File: src/rtl/iir_out_fifo.sv
// Show-ahead output FIFO for the IIR filter: absorbs dOut samples without
// back-pressuring the filter, drops samples when full and records a sticky overflow.
module iir_out_fifo #(
  parameter int NB    = 12,
  parameter int DEPTH = 8
) (
  input  logic                     clk,
  input  logic                     rst_n,
  input  logic                     vIn,
  input  logic [NB-1:0]            dIn,
  input  logic                     rdy,
  input  logic                     clr_ovf,
  output logic                     vOut,
  output logic [NB-1:0]            dOut,
  output logic [$clog2(DEPTH):0]   cnt,
  output logic                     ovf
);

  localparam int AW = $clog2(DEPTH);
  localparam int CW = AW + 1;

  logic [NB-1:0] mem_q [DEPTH];
  logic [AW-1:0] wr_ptr_q, wr_ptr_d;
  logic [AW-1:0] rd_ptr_q, rd_ptr_d;
  logic [CW-1:0] cnt_q, cnt_d;
  logic          ovf_q, ovf_d;

  logic empty, full, pop, push, drop;

  assign empty = (cnt_q == '0);
  assign full  = (cnt_q == CW'(DEPTH));

  // Pop decides first so a full FIFO can still accept the incoming sample.
  assign pop  = !empty && rdy;
  assign push = vIn && (!full || pop);
  assign drop = vIn && full && !pop;

  assign wr_ptr_d = push ? wr_ptr_q + AW'(1) : wr_ptr_q;
  assign rd_ptr_d = pop  ? rd_ptr_q + AW'(1) : rd_ptr_q;

  always_comb begin
    // NOTE: default assignment first so no path leaves cnt_d unassigned (no latch).
    cnt_d = cnt_q;
    case ({push, pop})
      2'b10:   cnt_d = cnt_q + CW'(1);
      2'b01:   cnt_d = cnt_q - CW'(1);
      default: cnt_d = cnt_q;
    endcase
  end

  // Overflow set has priority over the clear request.
  assign ovf_d = drop ? 1'b1 : (clr_ovf ? 1'b0 : ovf_q);

  always_ff @(posedge clk or negedge rst_n) begin
    if (!rst_n) begin
      wr_ptr_q <= '0;
      rd_ptr_q <= '0;
      cnt_q    <= '0;
      ovf_q    <= 1'b0;
    end else begin
      // NOTE: non-blocking assignments so every flop samples pre-edge values.
      wr_ptr_q <= wr_ptr_d;
      rd_ptr_q <= rd_ptr_d;
      cnt_q    <= cnt_d;
      ovf_q    <= ovf_d;
    end
  end

  // NOTE: storage has no reset; cnt_q gates every read, so stale data is never visible.
  always_ff @(posedge clk) begin
    if (push) mem_q[wr_ptr_q] <= dIn;
  end

  assign vOut = !empty;
  assign dOut = empty ? '0 : mem_q[rd_ptr_q];
  assign cnt  = cnt_q;
  assign ovf  = ovf_q;

endmodule

File: config.mk
export PLATFORM = ihp-sg13g2
export DESIGN_NAME = iir_out_fifo
export DESIGN_NICKNAME = d
export VERILOG_FILES = /design/src/rtl/iir_out_fifo.sv
export SDC_FILE = /design/constraint.sdc
export NUM_CORES = 1
export LEC_CHECK = 0
export ABC_AREA = 1
export BUFFER_PORTS_ARGS = -buffer_cell sg13g2_buf_4
export CAP_MARGIN = 15
export CORE_MARGIN = 17
export CORE_UTILIZATION = 30
export CTS_BUF_LIST = sg13g2_buf_4
export DETAILED_ROUTE_END_ITERATION = 16
export GPL_ROUTABILITY_DRIVEN = 0
export HOLD_SLACK_MARGIN = 0.12
export PLACE_DENSITY = 0.5
export SLEW_MARGIN = 20
export SYNTH_ARGS = -nofsm -noshare
export SYNTH_HDL_FRONTEND = slang
export SYNTH_SLANG_ARGS = --single-unit
File: constraint.sdc
create_clock -name clk -period 1.2 [get_ports clk]
set_clock_uncertainty 0.15 [all_clocks]
set_input_delay 0.12 -clock clk [delete_from_list [all_inputs] [get_ports clk]]
set_output_delay 0.12 -clock clk [all_outputs]
set_load 0.005 [all_outputs]
==> results of run 1 <==
## worst max-delay path: cells and delay by family, from the launching register on
kind	cells	cell delay, ns
compound gates	1	0.11
flops	1	0.24
simple gates	3	0.31
buf+inv	3	0.25
## registers in the layout (all words and copies together), names as in the netlist
| signal | flops |
|---|---|
| mem_q | 96 |
| cnt | 4 |
| rd_ptr_q | 3 |
| wr_ptr_q | 3 |
| ovf | 1 |
## power by group through the flow
stage	Combinational, mW	Sequential (mW)	Clock [mW]
finish	6.01	7.58	1.31
global route	6.59	7.68	1.49
CTS	5.74	7.56	1.37
detailed placement	4.74	7.61	0
global placement	4.68	7.59	0
floorplan	2.86	7.44	0
## stage by stage
| step | utilization (%) | setup TNS (ns) |
|---|---|---|
| after floorplan | - | 0 |
| after global placement | 35.8 | -2.89 |
| after detailed placement | 35.8 | -4.08 |
| after CTS | 41.3 | -7.69 |
| after global routing | 42.2 | -20.98 |
| final | 42.2 | -12.18 |
## final cells by class
class	instances	area (um2)	share of cell area, %
flip-flops and latches	107	5250	40.7
clock buffers	17	247	1.91
repair buffers	155	2900	22.5
inverters	27	172	1.33
multi-input cells	393	3620	28.0
clock inverters	5	27.2	0.211
tie cells	96	697	5.39
## cells in the final DEF (no fill, tap or decap), drive strengths merged
master,n
nand2,129
buf,156
nand3,52
dfrbpq,107
dlygate4sd3,16
and3,12
o21ai,97
nand2b,49
and2,1
a21oi,11
inv,32
xnor2,5
nor2,14
nor2b,5
xor2,1
tiehi,96
a22oi,17
## repair_timing
action	CTS	global route
hold buffers	16	1
setup buffers	39	11
hold endpoints to repair	112	3
resized for setup	92	45
pin swaps	27	18
endpoints found under the setup margin	109	119
## cells by family after synthesis
kind of cell    share of synthesized area, %
simple gates                            24.2
flops                                   55.9
other cells                           0.0774
xor+xnor                               0.929
buf+inv                                 6.33
compound gates                          12.5
## metal layers
| layer | GRT usage, % | vias up | routed length, um |
|---|---|---|---|
| Metal2 | 14.1 | 1929 | 10200 |
| Metal4 | 0.349 | 0 | 418 |
| Metal1 | - | 2329 | - |
| Metal3 | 9.82 | 56 | 8640 |
| Metal5 | 0 | - | 0 |
## worst paths after layout
path                                endpoint  depth (start not counted)  slack, ns
worst max-delay path                 dOut[4]                          7      -0.29
worst min-delay path             mem_q[4][9]                          2       0.14
worst max register to register  mem_q[0][11]                         11      -0.13
worst min register to register   mem_q[4][9]                          2       0.14
max in group asynchronous        rd_ptr_q[2]                          3       0.44
min in group asynchronous             cnt[0]                          2       0.23
==> key figures, run 1 <==
STA
  • Final period utilization: 124%
  • Fmax achieved: 671 MHz
  • Final WS setup: -0.289 ns
  • Fin. max-slew vios: 0
  • Unrepaired setup endpoints after global routing: true
  • Max-fanout violation count: 1
  • Worst hold slack: 0.141 ns
  • Final hold violations: 0
  • Relative slew slack: 90.1%
  • Final setup vio count: between 100 and 150
  • Slew @ Worst Pin: 0.248 ns
  • Post-layout minimum cycle time: 1.49 ns

Synth
  • Commonest cells post-synth: nand2_1, dfrbpq_1, o21ai_1
  • Post-Syn Area per Cell: about 17 um2
  • Post-synthesis sequential area ratio: 55.9%
  • Top post-synthesis cells by area: dfrbpq_1, o21ai_1, nand2_1
  • Top-count cell post-synth: nand2_1
  • Area leader, netlist: dfrbpq_1
  • Unique masters post-synth: 24
  • Synth Register Bits: roughly 110
  • Mapped Cells: 559
  • Primary FF master, synth: dfrbpq_1
  • Synth Warn #: 1
  • Mapped cell area: roughly 9400 um2
  • Post-synth top area share: 55.9%

Power and ir drop
  • Part of the power in combinational logic: 40.3%
  • Worst VDD drop: approximately 14 mV
  • P_sw: 4.01 mW
  • Net Sw Frac: 26.9%
  • Internal: 10.9 mW
  • Final total power: 14.9 mW
  • Leakage power: 1200 nW
  • Pwr dens: 1150 nW/um2
  • Clk pwr share: 8.8%
  • Sequential power share: 50.9%

GRT
  • Largest net degree at the start of global routing: 17
  • Antenna violations before repair: 0
  • Vias in the first global route: 4,605
  • GRT Util Overall: 5.94%
  • Total gr overflow: 0
  • First-pass GRT wire length: around 30,000 um

Floorplanning
  • Chip width: 211 um
  • Initial Util: between 30% and 40%
  • Io pins: 35
  • Core Area: 30,600 um2
  • DIE HEIGHT: 211 um
  • Die area: about 44,000 um2
  • Row Count: 46
  • Well Taps: 0

Finish
  • Ant. Diodes: 0
  • Share of cells above drive strength 1: 24.0%
  • Filler cells: 1,872
  • Layout net count: 814
  • Post-route insts no fill: 800
  • Area Growth Syn to Fin: 37.8%
  • Final instance area: 12,900 um2

Critical path
  • CP startpoint kind: register
  • Critical path class: reg -> out
  • Worst path max stage delay: 0.24 ns
  • Slowest CP cell: dfrbpq_2
  • Worst EP required: a little over 0.9 ns
  • Worst path arrival time: around 1.2 ns
  • Critical path, cell by cell: nor2_2 > buf_8 > buf_16 > a22oi_1 > nand3_1 > and3_2 > buf_8
  • Worst-path fanout max: 8
  • Worst reg2reg path startpoint: cnt[1]
  • Most Frequent Cell on Critical Path: buf_8
  • Setup crit start: rd_ptr_q[0]
  • CP endpoint kind: primary output

Clock network
  • CTS tree: built
  • Clock root buffer: buf_4
  • Clk sinks: between 100 and 150
  • Clock latency on the worst-skew pair: 0.30 ns
  • Inserted Clock Buffers: 17
  • H-tree levels: 4
  • Clk slew on worst S/H paths: roughly 0.06 ns
  • Largest buffer count on any clock path: 2

Hold path
  • Hold Path Class: reg -> reg
  • Hold Startpoint: mem_q[4][9]

Placed design
  • Port Buffer Count: 34
  • Pre-CTS setup slack: -0.109 ns
  • DP HPWL: ~14,000 um
  • Placed Instances: approximately 730
  • Dpl cell area: 11,000 um2

Detailed routing
  • Detailed router's first-iteration violation count: 162
  • Vias per inst: roughly 5.4
  • Final WL: approximately 19,000 um
  • DR vias: around 4,300
  • Wirelength per Cell: 24.1 um
  • DRC Markers: 0
  • First-pass iteration count of the detailed router: 4
  • Number of nets with antenna violations after routing: 0

Outcome
  • Status: complete, but fails checks
  • Violated checks: max-fanout violations, negative setup slack

Flow run
  • Max capacitance violation total: 0
Power figures use the tool's default switching activity.
==> run 2: changes to the inputs <==
--- a/config.mk
+++ b/config.mk
@@ -8,13 +8,15 @@
 export ABC_AREA = 1
 export BUFFER_PORTS_ARGS = -buffer_cell sg13g2_buf_4
 export CAP_MARGIN = 15
+export CELL_PAD_IN_SITES_DETAIL_PLACEMENT = 1
+export CELL_PAD_IN_SITES_GLOBAL_PLACEMENT = 2
 export CORE_MARGIN = 17
 export CORE_UTILIZATION = 30
 export CTS_BUF_LIST = sg13g2_buf_4
 export DETAILED_ROUTE_END_ITERATION = 16
 export GPL_ROUTABILITY_DRIVEN = 0
 export HOLD_SLACK_MARGIN = 0.12
-export PLACE_DENSITY = 0.5
+export PLACE_DENSITY = 0.67
 export SLEW_MARGIN = 20
 export SYNTH_ARGS = -nofsm -noshare
 export SYNTH_HDL_FRONTEND = slang
==> key figures, run 2 (synthesized netlist as in run 1, its figures left out) <==
Detailed routing
  • Metal3 WL: ~9400 um
  • DR vias: 4,414
  • First-pass iteration count of the detailed router: 4
  • DRC Markers: 0
  • Detailed router's first-iteration violation count: 173
  • Metal2 WL: ~12,000 um
  • Final WL: 21,600 um
  • Wirelength per Cell: 26.4 um
  • Metal4 WL: 133 um
  • Number of nets with antenna violations after routing: 0
  • Vias per inst: 5.39

Finish
  • Multi-input logic area: 3660 um2
  • Layout net count: 833
  • Most common cell after layout, fill and taps aside: dfrbpq_1
  • Final instance area: 13,400 um2
  • Max FFs per register: 96
  • Share of cells above drive strength 1: 27.2%
  • Final core occ: between 40 and 50%
  • Top reg by flops: mem_q
  • Area Growth Syn to Fin: 42.7%
  • Sequential cell area: between 5000 and 6000 um2
  • Filler cells: 2,085
  • Commonest cells after routing, fill and taps aside: dfrbpq_1, o21ai_1, tiehi
  • Ant. Diodes: 0

Floorplanning
  • Well Taps: 0
  • Row Count: between 40 and 50
  • Core Area: 30,600 um2
  • Io pins: 35
  • Chip width: 211 um
  • Die area: 44,400 um2
  • Initial Util: a little under a third
  • DIE HEIGHT: about 210 um

GRT
  • Antenna violations before repair: 0
  • Total gr overflow: 0
  • First-pass GRT wire length: around 34,000 um
  • Vias in the first global route: 4,946
  • Largest net degree at the start of global routing: 17
  • GRT Util Overall: slightly below 7%

STA
  • Relative slew slack: 90.1%
  • Final hold violations: 0
  • Setup TNS: -16.02 ns
  • Slew @ Worst Pin: between 0.2 and 0.25 ns
  • Final period utilization: 125%
  • Unrepaired setup endpoints after global routing: true
  • Fmax achieved: about 670 MHz
  • Post-layout minimum cycle time: roughly 1.5 ns
  • Final WS setup: -0.296 ns
  • Max-fanout violation count: 1
  • Final setup vio count: between 100 and 150
  • Worst hold slack: roughly 0.14 ns
  • Fin. max-slew vios: 0

Clock network
  • Clk slew on worst S/H paths: 0.06 ns
  • Clock latency on the worst-skew pair: just over 0.3 ns
  • H-tree levels: 4
  • Largest buffer count on any clock path: 2
  • Inserted Clock Buffers: 17
  • Clock root buffer: buf_4
  • Clk sinks: about 110
  • CTS tree: built

Critical path
  • Worst Reg-to-Reg Cells: 12
  • Worst path arrival time: 1.23 ns
  • Worst path max stage delay: 0.22 ns
  • Buf/Inv on CP: 4
  • CP startpoint kind: register
  • Reg2reg end: mem_q[6][2]
  • Most Frequent Cell on Critical Path: buf_2
  • Crit-path leading delay family: buffers and inverters
  • CP endpoint kind: primary output
  • R2r setup slk: -0.19 ns
  • Worst reg2reg path startpoint: cnt[3]
  • Critical path class: reg -> out
  • Worst EP required: 0.93 ns
  • Worst-path fanout max: 4
  • Critical path depth: 8
  • Slowest CP cell: dfrbpq_2
  • Critical path, cell by cell: inv_4 > nor2_2 > buf_2 > buf_2 > a21oi_1 > nand3_1 > and3_2 > buf_8

Power and ir drop
  • Sequential power share: between 40% and 50%
  • Pwr dens: approximately 1100 nW/um2
  • Worst VDD drop: 18.1 mV
  • Net Sw Frac: 27.4%
  • P_sw: 4.20 mW
  • Clk pwr share: 8.7%
  • Leakage power: 1110 nW
  • Part of the power in combinational logic: 41.8%
  • Internal: about 11 mW

Flow run
  • Max capacitance violation total: 0

Placed design
  • Dpl cell area: 11,300 um2
  • Port Buffer Count: 34
  • DP HPWL: between 15,000 and 20,000 um

Hold path
  • Worst Hold Path EP: mem_q[5][3]
  • Hold Path Class: reg -> reg
  • Hold Startpoint: mem_q[5][3]
  • WHS Path Cells: 2

Outcome
  • Status: complete, but fails checks
  • Violated checks: max-fanout violations, negative setup slack
run 2: cell types whose count changed in the layout (fill, tap and decap cells not counted), sizes merged:
cell,change
buf,+19
run 2: power groups by stage:
stage / Sequential, mW / Combinational (mW) / Clock, mW
2_1_floorplan: 7.44 / 2.86 / 0
3_3_place_gp: 7.58 / 5.13 / 0
3_5_place_dp: 7.61 / 5.24 / 0
4_1_cts: 7.56 / 6.18 / 1.38
5_1_grt: 7.69 / 7.11 / 1.51
6_report: 7.58 / 6.41 / 1.34
run 2: layout make-up:
| type | count | area share, % |
|---|---|---|
| inverters | 27 | 1.30 |
| multi-input cells | 393 | 27.4 |
| tie cells | 96 | 5.21 |
| repair buffers | 174 | 24.8 |
| clock buffers | 17 | 1.85 |
| flip-flops and latches | 107 | 39.2 |
| clock inverters | 5 | 0.204 |
run 2: repair_timing:
action,CTS,global route
hold endpoints to repair,112,0
setup buffers,37,13
endpoints found under the setup margin,109,119
hold buffers,16,0
pin swaps,25,17
resized for setup,101,62
run 2: routing by layer:
layer,vias to the layer above,global-route usage (%),part of all wire [%]
Metal1,2363,-,-
Metal2,2029,16.5,56
Metal3,22,11.0,44
Metal4,0,0,0.62
Metal5,-,0,0
run 2: worst reg2reg max path, stage by stage (launching register included):
cell	delay [ns]
dfrbpq_1	0.19
buf_2	0.08
inv_2	0.03
nor2_2	0.03
nand3_1	0.06
and2_2	0.14
inv_4	0.03
nor2_2	0.10
buf_1	0.11
nand2_2	0.06
buf_8	0.11
buf_8	0.08
o21ai_1	0.10
run 2: worst max path at each step:
stage | start | to
2_1_floorplan | cnt[0] | mem_q[3][2]
3_3_place_gp | cnt[3] | mem_q[5][7]
3_5_place_dp | cnt[0] | mem_q[5][7]
4_1_cts | rd_ptr_q[1] | dOut[6]
5_1_grt | rd_ptr_q[0] | dOut[10]
6_report | rd_ptr_q[1] | dOut[2]
run 2: per-stage QoR:
stage                     instances  setup WS (ns)  power (mW)
after global placement          745        -0.0760        12.7
after global routing            819         -0.420        16.3
after detailed placement        745         -0.141        12.9
final                           819         -0.296        15.3
after floorplan                 654        0.00792        10.3
after CTS                       819         -0.314        15.1
==> run 3: changes to the inputs <==
--- a/config.mk
+++ b/config.mk
@@ -11,12 +11,12 @@
 export CELL_PAD_IN_SITES_DETAIL_PLACEMENT = 1
 export CELL_PAD_IN_SITES_GLOBAL_PLACEMENT = 2
 export CORE_MARGIN = 17
-export CORE_UTILIZATION = 30
+export CORE_UTILIZATION = 38
 export CTS_BUF_LIST = sg13g2_buf_4
 export DETAILED_ROUTE_END_ITERATION = 16
 export GPL_ROUTABILITY_DRIVEN = 0
 export HOLD_SLACK_MARGIN = 0.12
-export PLACE_DENSITY = 0.67
+export PLACE_DENSITY = 0.82
 export SLEW_MARGIN = 20
 export SYNTH_ARGS = -nofsm -noshare
 export SYNTH_HDL_FRONTEND = slang
==> key figures, run 3 (synthesized netlist as in run 1, its figures left out) <==
Placed design
  • Port Buffer Count: 34
  • Dpl cell area: 11,100 um2
  • Placed Instances: 743
  • DP HPWL: approximately 15,000 um

Finish
  • Layout net count: 838
  • Area Growth Syn to Fin: 45.8%
  • Most common cell after layout, fill and taps aside: dfrbpq_1
  • Final core occ: 56.3%
  • Max FFs per register: 96
  • Multi-input logic area: 3700 um2
  • Filler cells: 1,552
  • Commonest cells after routing, fill and taps aside: dfrbpq_1, o21ai_1, tiehi
  • Final instance area: about 14,000 um2
  • Share of cells above drive strength 1: 30.3%
  • Ant. Diodes: 0
  • Post-route insts no fill: ~820
  • Sequential cell area: 5250 um2
  • Top reg by flops: mem_q

Power and ir drop
  • Final total power: 15.7 mW
  • Leakage power: roughly 700 nW
  • Pwr dens: 1150 nW/um2
  • Worst VDD drop: 13.7 mV

Clock network
  • Inserted Clock Buffers: 17
  • Clk sinks: approximately 110
  • CTS tree: built
  • Largest buffer count on any clock path: 2
  • Clock latency on the worst-skew pair: 0.31 ns
  • Clk slew on worst S/H paths: 0.06 ns
  • H-tree levels: 4
  • Clock root buffer: buf_4

Floorplanning
  • Initial Util: 38.6%
  • DIE HEIGHT: 191 um
  • Row Count: a little over 40
  • Die area: approximately 36,000 um2
  • Core Area: 24,300 um2
  • Chip width: 191 um
  • Well Taps: 0
  • Io pins: 35

STA
  • Max-fanout violation count: 1
  • Post-layout minimum cycle time: roughly 1.5 ns
  • Final setup vio count: 120
  • Fmax achieved: 647 MHz
  • Final period utilization: 129%
  • Relative slew slack: 89.9%
  • Final hold violations: 0
  • Slew @ Worst Pin: 0.254 ns
  • Final WS setup: -0.345 ns
  • Fin. max-slew vios: 0
  • Unrepaired setup endpoints after global routing: true

Critical path
  • CP startpoint kind: register
  • Reg2reg end: mem_q[3][1]
  • Worst-path fanout max: 5
  • Worst path arrival time: 1.28 ns
  • Crit-path leading delay family: simple AND/OR/NAND/NOR gates
  • Buf/Inv on CP: 3
  • Slowest CP cell: dfrbpq_2
  • CP endpoint kind: primary output
  • Critical path class: reg -> out
  • Most Frequent Cell on Critical Path: buf_8
  • Worst path max stage delay: ~0.25 ns
  • Critical path, cell by cell: buf_8 > buf_8 > nand2b_1 > nand3_1 > nand3_1 > and3_2 > buf_8
  • Worst EP required: approximately 0.93 ns
  • Worst Reg-to-Reg Cells: 12
  • Worst reg2reg path startpoint: cnt[0]
  • R2r setup slk: -0.29 ns

GRT
  • Largest net degree at the start of global routing: 17
  • Vias in the first global route: 4,867
  • Total gr overflow: 0
  • GRT Util Overall: 8.40%
  • First-pass GRT wire length: 34,500 um
  • Antenna violations before repair: 0

Outcome
  • Violated checks: max-fanout violations, negative setup slack
  • Status: complete, but fails checks

Hold path
  • Hold Path Class: reg -> reg
  • WHS Path Cells: 2
  • Hold Startpoint: mem_q[0][2]
  • Worst Hold Path EP: mem_q[0][2]

Detailed routing
  • Final WL: 23,100 um
  • Detailed router's first-iteration violation count: 196
  • First-pass iteration count of the detailed router: 4
  • DRC Markers: 0
  • Number of nets with antenna violations after routing: 0
  • DR vias: 4,642
  • Vias per inst: between 5 and 6
  • Metal3 WL: 8820 um
  • Metal4 WL: ~770 um
  • Wirelength per Cell: 28.0 um
  • Metal2 WL: roughly 13,000 um

Flow run
  • Max capacitance violation total: 0
run 3: cell types whose count changed in the layout (fill, tap and decap cells not counted), moves of 2 or more:
| cell | delta |
|---|---|
| buf_2 | +7 |
| nor2_1 | -2 |
| nand2_2 | +8 |
| inv_4 | +2 |
| dfrbpq_2 | +3 |
| buf_4 | -4 |
| dfrbpq_1 | -3 |
| nor2_2 | +2 |
| inv_2 | -3 |
| buf_8 | +11 |
| nand2_1 | -8 |
| buf_1 | -10 |
run 3: power by group:
part | total (mW) | switching [mW] | internal [mW]
Sequential | 7.67 | 0.664 | 7.00
Clock | 1.33 | 0.795 | 0.532
Combinational | 6.72 | 2.95 | 3.77
Total | 15.7 | 4.41 | 11.3
run 3: worst max path at each step:
stage / from / end / slack [ns] / depth (start not counted)
after global routing: rd_ptr_q[0] / dOut[6] / -0.43 / 7
after floorplan: cnt[0] / mem_q[3][2] / 0.008 / 9
final: rd_ptr_q[0] / dOut[6] / -0.35 / 7
after CTS: rd_ptr_q[0] / dOut[4] / -0.31 / 7
after detailed placement: cnt[3] / mem_q[5][1] / -0.12 / 11
after global placement: rd_ptr_q[0] / dOut[5] / -0.10 / 7
run 3: worst register-to-register path, delay by kind of cell, from the launching register on:
kind	cells	stage delay [ns]
compound gates	1	0.09
buf+inv	7	0.54
flops	1	0.21
simple gates	4	0.36
run 3: layout make-up:
class	count	share of cell area [%]
Multi-Input combinational cell	393	27.1
Timing Repair Buffer	179	26.0
Clock inverter	5	0.199
Sequential cell	107	38.5
Tie cell	96	5.10
Clock buffer	17	1.81
Inverter	27	1.31
run 3: through the flow:
| step | setup TNS [ns] | hold WS (ns) | setup WS, ns |
|---|---|---|---|
| 4_1_cts | -11.62 | 0.120 | -0.310 |
| 3_3_place_gp | -2.67 | 0.126 | -0.101 |
| 2_1_floorplan | 0 | 0.0670 | 0.00792 |
| 3_5_place_dp | -5.98 | 0.128 | -0.122 |
| 6_report | -27.61 | 0.140 | -0.345 |
| 5_1_grt | -39.29 | 0.160 | -0.427 |
run 3: timing repair:
action,in CTS,in global routing
gates resized for setup,141,76
hold buffers,16,0
endpoints found under the setup margin,112,118
setup buffers,35,17
hold endpoints to repair,111,0
pin swaps,15,13
run 3: per-layer routing:
| layer | vias to the layer above | GRT usage [%] | part of all wire [%] |
|---|---|---|---|
| Metal5 | - | 0 | 0 |
| Metal4 | 0 | 0 | 3.3 |
| Metal3 | 86 | 11.9 | 38 |
| Metal2 | 2173 | 22.9 | 58 |
| Metal1 | 2383 | - | - |
